**src/rtl/mask_pkg.sv**
```systemverilog
// mask_pkg: shared widths and FSM state encoding for mask_builder_32
package mask_pkg;
  localparam int MASK_W = 32;
  localparam int IDX_W = 5;
  localparam int CNT_W = 6;
  typedef enum logic {COLLECT = 1'b0, OUTPUT = 1'b1} state_t;
endpackage

```
**src/rtl/decoder_5to32.sv**
```systemverilog
// decoder_5to32: 5-bit index to 32-bit one-hot (idx in, onehot out), inverse of the 32-bit priority encoder
module decoder_5to32 (
  input  logic [4:0]  idx,
  output logic [31:0] onehot
);
  assign onehot = 32'd1 << idx;
endmodule

```
**src/rtl/mask_builder_32.sv**
```systemverilog
// mask_builder_32: ORs one-hot indices into a per-frame mask (in_idx/in_last/in_valid/in_ready in; out_mask/out_count/out_dup/out_valid/out_ready out)
module mask_builder_32
  import mask_pkg::*;
#(
  parameter int MASK_W = mask_pkg::MASK_W,
  parameter int IDX_W = mask_pkg::IDX_W
) (
  input  logic              clk,
  input  logic              rst,
  input  logic [IDX_W-1:0]  in_idx,
  input  logic              in_last,
  input  logic              in_valid,
  output logic              in_ready,
  output logic [MASK_W-1:0] out_mask,
  output logic [CNT_W-1:0]  out_count,
  output logic              out_dup,
  output logic              out_valid,
  input  logic              out_ready
);
  state_t state, state_nxt;
  logic [MASK_W-1:0] acc, onehot;
  logic [CNT_W-1:0] cnt, cnt_inc;
  logic dup, hit, accept;
  decoder_5to32 u_dec (.idx(in_idx), .onehot(onehot));
  assign in_ready = state == COLLECT;
  assign accept = in_valid & in_ready;
  assign hit = |(acc & onehot);
  assign cnt_inc = &cnt ? cnt : cnt + 1'b1;
  always_comb begin
    state_nxt = state;
    state_nxt = (state == COLLECT) ? ((accept & in_last) ? OUTPUT : COLLECT) : (out_ready ? COLLECT : OUTPUT);
  end
  always_ff @(posedge clk) begin
    if (rst) begin
      state <= COLLECT;
      acc <= '0;
      cnt <= '0;
      dup <= 1'b0;
      out_mask <= '0;
      out_count <= '0;
      out_dup <= 1'b0;
      out_valid <= 1'b0;
    end else begin
      state <= state_nxt;
      out_valid <= state_nxt == OUTPUT;
      if (accept) begin
        acc <= in_last ? '0 : acc | onehot;
        cnt <= in_last ? '0 : cnt_inc;
        dup <= in_last ? 1'b0 : dup | hit;
        if (in_last) begin
          out_mask <= acc | onehot;
          out_count <= cnt_inc;
          out_dup <= dup | hit;
        end
      end
    end
  end
endmodule
```
**config.mk**
```make
export PLATFORM = asap7
export DESIGN_NAME = mask_builder_32
export DESIGN_NICKNAME = d
export VERILOG_FILES = /design/src/rtl/mask_pkg.sv /design/src/rtl/decoder_5to32.sv /design/src/rtl/mask_builder_32.sv
export SDC_FILE = /design/constraint.sdc
export NUM_CORES = 1
export LEC_CHECK = 0
export BUFFER_PORTS_ARGS = -buffer_cell BUFx2_ASAP7_75t_R
export CAP_MARGIN = 0
export CORE_ASPECT_RATIO = 0.9
export CORE_MARGIN = 1
export CORE_UTILIZATION = 30
export CORNER = WC
export DETAILED_ROUTE_END_ITERATION = 8
export RECOVER_POWER = 25
export SYNTH_ARGS = -nofsm -noshare
export SYNTH_HDL_FRONTEND = slang
export SYNTH_SLANG_ARGS = --single-unit
export TNS_END_PERCENT = 50
```
**constraint.sdc**
```tcl
# times in ps, capacitances in fF
create_clock -name clk -period 430 [get_ports clk]
set_clock_uncertainty 10 [all_clocks]
set_input_delay 43 -clock clk [delete_from_list [all_inputs] [get_ports clk]]
set_output_delay 43 -clock clk [all_outputs]
set_load 3 [all_outputs]
```
# == Word level (Yosys, flattened, before mapping) ==
# Index checks and enable logic that the tools add are counted.
# classes
add_sub_neg,1
n_shift,1
muxes,7
bitwise_logic,6
reduce_logical,3
# ops
operator,count
32-bit bitwise AND,1
32-bit 2-to-1 mux,1
32-bit bitwise OR,1
32-bit OR reduction,1
"1-bit by 5-bit left shift with 32-bit output, first input constant",1
6-bit 2-to-1 mux,2
"6-bit by 1-bit adder with 6-bit output, second input constant",1
6-bit AND reduction,1
1-bit 2-to-1 mux,4
1-bit bitwise AND,2
2-bit AND reduction,1
1-bit NOT,1
1-bit bitwise OR,1
# word_totals
register_bits,79
input_bits,10
output_inout_bits,41
wordCells,25

# == Logic depth before layout (Yosys ltp) ==
# logic_depth
word_depth,5
depth_mapped,8
ltp_nobuf,6

# == Hierarchy ==
# Synthesis repeated with hierarchy kept, for this count alone.
# unflattened
cells_unflattened,493
hier_area_um2,59.326
# by_module_without_submodules
module,n_inst,cells_per_inst,area_each_um2,seq_area_each_um2
mask_builder_32,1,443,52.575,23.036
decoder_5to32,1,50,6.751,0.000

# == Worst setup path after synthesis ==
# OpenSTA, ideal clock, no wires.
# synth_path
kind,register to register
startpoint,register state
endpoint,register out_count[0]
setup_ps,29.8
arrival_ps,370.3
required_ps,390.2
path_slack_ps,19.9
path_stages_with_launch,7
path_buffers,2
synth_period_minus_slack_ps,410.1
cell_sequence,DFFHQNx1 > AND2x2 > NAND2x1 > OR2x2 > BUFx2 > BUFx2 > OAI22x1
# synth_via
elab_chain_cells,3
# synth_lines
element,line,rtl
"start, declared",mask_builder_32.sv:20,"state_t state, state_nxt;"
"start signal, assigned",mask_builder_32.sv:44,state <= state_nxt;
1-bit NOT,n/a,
1-bit bitwise AND,mask_builder_32.sv:26,assign accept = in_valid & in_ready;
2-bit AND reduction (no source line),n/a,
"end signal, assigned",mask_builder_32.sv:52,out_count <= cnt_inc;
"end, declared",mask_builder_32.sv:15,"output logic [CNT_W-1:0] out_count,"
# Every way passes these cells.
# A chain may end at the register's enable or synchronous reset.

# == Worst setup path after layout ==
# layout_path
startpoint,register state
endpoint,register out_mask[10]
# layout_via
elab_chain_cells,3
# layout_lines
element,line,rtl
1-bit NOT,n/a,
1-bit bitwise AND,mask_builder_32.sv:26,
2-bit AND reduction (no source line),n/a,
"end signal, assigned",mask_builder_32.sv:51,out_mask <= acc | onehot;
"end, declared",mask_builder_32.sv:14,"output logic [MASK_W-1:0] out_mask,"
# Every way passes these cells.

==> impl_metrics.py <==
metrics = {
    "routing": {
        "route.detailed.drc": 0,
        "final_antenna_net_count": 0,
        "drtIter0Drc": 106,
        "vias": 3796,
        "drt_pass1_iterations": 4,
        "drt_wl_total_mm": 1.117,
        "post_drt_wl_per_cell_um": 1.980,
        "via_per_inst": 6.730,
    },
    "power_and_ir_drop": {
        "leakage_nw": 824.8,
        "ir_worst_vdd_mv": 1.363,
        "power_w": 0.0003165,
        "powerDensity_mw_per_mm2": 5081,
    },
    "clock_tree": {
        "numCtsBuffers": 9,
        "insertion_delay_ps": 94,
        "cts_resized": 0,
        "h-tree-depth": 3,
        "cts.clk_slew.worst_paths_ps": 39,
        "cts_tree": "done",
        "clock_path_buffers": 2,
        "cts.sinks": 79,
        "root_buffer": "BUFx4",
    },
    "synthesis": {
        "synth_compound_area_share_pct": 27.66,
        "synth_top_area_share_pct": 42.27,
        "seq_area_frac_synth_pct": 42.27,
        "synthArstFlopShare_pct": 0,
        "syn_inst": 403,
        "synth_xor_area_share_pct": 0.2943,
        "syn_area_per_cell_um2": 0.1352,
        "yosys.area_share.simple_pct": 20.36,
        "post_synth_num_cell_types": 33,
        "synth-warning-count": 1,
        "netlist_area_um2": 54.50,
        "synthAdderAreaFrac_pct": 0,
        "synth_comb_area_leader": "compound AO/OA/AOI/OAI gates",
        "synth_top_area_cell": "DFFHQNx1",
        "syn_nets": 413,
        "ys_ff_latch": 79,
        "synth_area_leaders": "DFFHQNx1, OA21x2, OAI22x1",
        "synth_ff_type": "DFFHQNx1",
    },
    "sta": {
        "fmax_mhz": 2569,
        "finalSetupTns_ps": 0,
        "setup_viol_count_final": 0,
        "min_period_ps": 389.3,
        "drv_slew": 0,
        "hold_viol_final": 0,
        "rsz0062_at_grt": "false",
        "worst_pin_slew_ps": 135.5,
        "slew-limit-headroom_pct": 57.65,
        "fin_crit_sh_pct": 90.53,
    },
    "die": {
        "dieWidth_um": 16.21,
        "core_area_um2": 179.5,
        "start_util_pct": 30.36,
        "dieArea_um2": 239.6,
        "placement_rows": 47,
        "chipHeight_um": 14.79,
        "io_pins": 51,
    },
    "finish": {
        "final_common_cell": "DFFHQNx1",
        "final_nets": 476,
        "n_antenna_cell": 0,
        "layout_common_cells": "DFFHQNx1, BUFx2, OA21x2",
        "drive_gt1_share_pct": 41.28,
        "syn2layout_area_growth_pct": 14.29,
    },
    "worst_setup_path": {
        "path_cells": "AND2x2 -> AO21x2 -> BUFx6f -> OAI22x1",
        "path_class": "register to register",
        "reg2reg_slack_ps": 41,
        "cpMaxStageDelayCell": "DFFHQNx1",
        "max_stage_delay_ps": 109,
        "arrival_ps": 450,
        "cp-end-kind": "register",
        "required_ps": 490,
        "crit_path_max_fanout": 22,
        "start_kind": "register",
    },
    "global_route": {
        "grt_pass1_wl_mm": 1.754,
        "grt_max_degree": 23,
        "grt_pass1_vias": 3485,
        "grt_usage_pct": 5.784,
        "gr-total-overflow": 0,
    },
    "flow_run": {
        "maxCapViolations": 0,
    },
    "placed_design": {
        "routabilityCongestion": 0.5878,
        "dp_hpwl_um": 828.6,
        "portBuffers": 50,
    },
    "hold_path": {
        "hold_path.class": "input port to register",
    },
    "status": {
        "status": "finished, final reports clean",
    },
}
cell usage after synthesis (all sizes together) (3+ instances only):
master  number
NAND2       14
OR4          9
OR5          8
DFFHQN      79
AND4         3
OAI22       37
BUF         29
OA21        73
AO21         7
NOR2        40
AOI21        4
OAI21        4
NAND3        3
OR2          5
INV         50
OR3         28
AND2         3
final timing paths:
| path | endpoint | depth (start not counted) | startpoint |
|---|---|---|---|
| setup reg to reg | out_mask[10]$_SDFFE_PP0P_ | 4 | state$_SDFF_PP0_ |
| hold / removal | cnt[4]$_SDFFE_PP0P_ | 4 | rst |
| setup / recovery | out_mask[10]$_SDFFE_PP0P_ | 4 | state$_SDFF_PP0_ |
| hold reg to reg | out_mask[23]$_SDFFE_PP0P_ | 1 | out_mask[23]$_SDFFE_PP0P_ |
stage by stage:
stage | hold slack, ps | std cells | cell area [um^2] | worst slack, ps | utilization (%)
floorplan | 45.75 | 403 | 54.50 | 19.94 | -
CTS | 3.183 | 563 | 62.21 | 45.86 | 34.65
global route | 4.617 | 564 | 62.29 | 27.32 | 34.69
detailed placement | 67.24 | 540 | 60.04 | 25.40 | 33.44
global placement | 66.79 | 540 | 60.04 | 31.05 | 33.44
finish | 8.993 | 564 | 62.29 | 40.73 | 34.69
sequential cells by signal, summed over array words and instances, names as in the netlist:
register   count
acc           32
cnt            6
dup            1
out_count      6
out_dup        1
out_mask      32
state          1
cells by family (layout without fill, tap and decap cells):
logic type	after synthesis	after routing
compound gates	129	129
simple gates	115	115
flops	79	79
buf+inv	79	146
xor+xnor	1	1
critical path, delay by kind of cell, from the launching register on:
kind,cells,cell delay [ps]
AOI/OAI and AO/OA,2,111
and+or+nand+nor,1,58
DFF,1,109
buffers and inverters,1,69
layer usage:
metal / share of wire [%] / wire length [um] / vias to the layer above / GRT usage, %
M1: - / - / 1515 / -
M2: 43 / 482 / 2057 / 13.79
M3: 45 / 507 / 162 / 10.55
M4: 6.3 / 70 / 62 / 1.473
M5: 5.1 / 57 / 0 / 2.547
M6: 0 / 0 / 0 / 0
M7: 0 / 0 / - / 0
layout make-up:
class | count | area (um^2)
Multi-Input combinational cell | 245 | 26.35
Timing Repair Buffer | 81 | 6.284
Clock inverter | 4 | 0.3499
Inverter | 50 | 2.289
Fill cell | 849 | 117.3
Sequential cell | 79 | 23.04
Clock buffer | 11 | 1.239
Tap cell | 94 | 2.741
report_power, final:
part           internal (W)  switching [W]  total (W)  leakage [nW]
registers          0.000173     0.00000161   0.000175           200
clock network     0.0000443      0.0000606   0.000105          26.6
logic             0.0000123      0.0000235  0.0000364           599
timing repair:
action,4_1_cts,5_1_grt
endpoints found under the setup margin,0,0
hold endpoints to repair,6,1
setup buffers,0,0
hold buffers,8,1
Power figures use the tool's default switching activity.
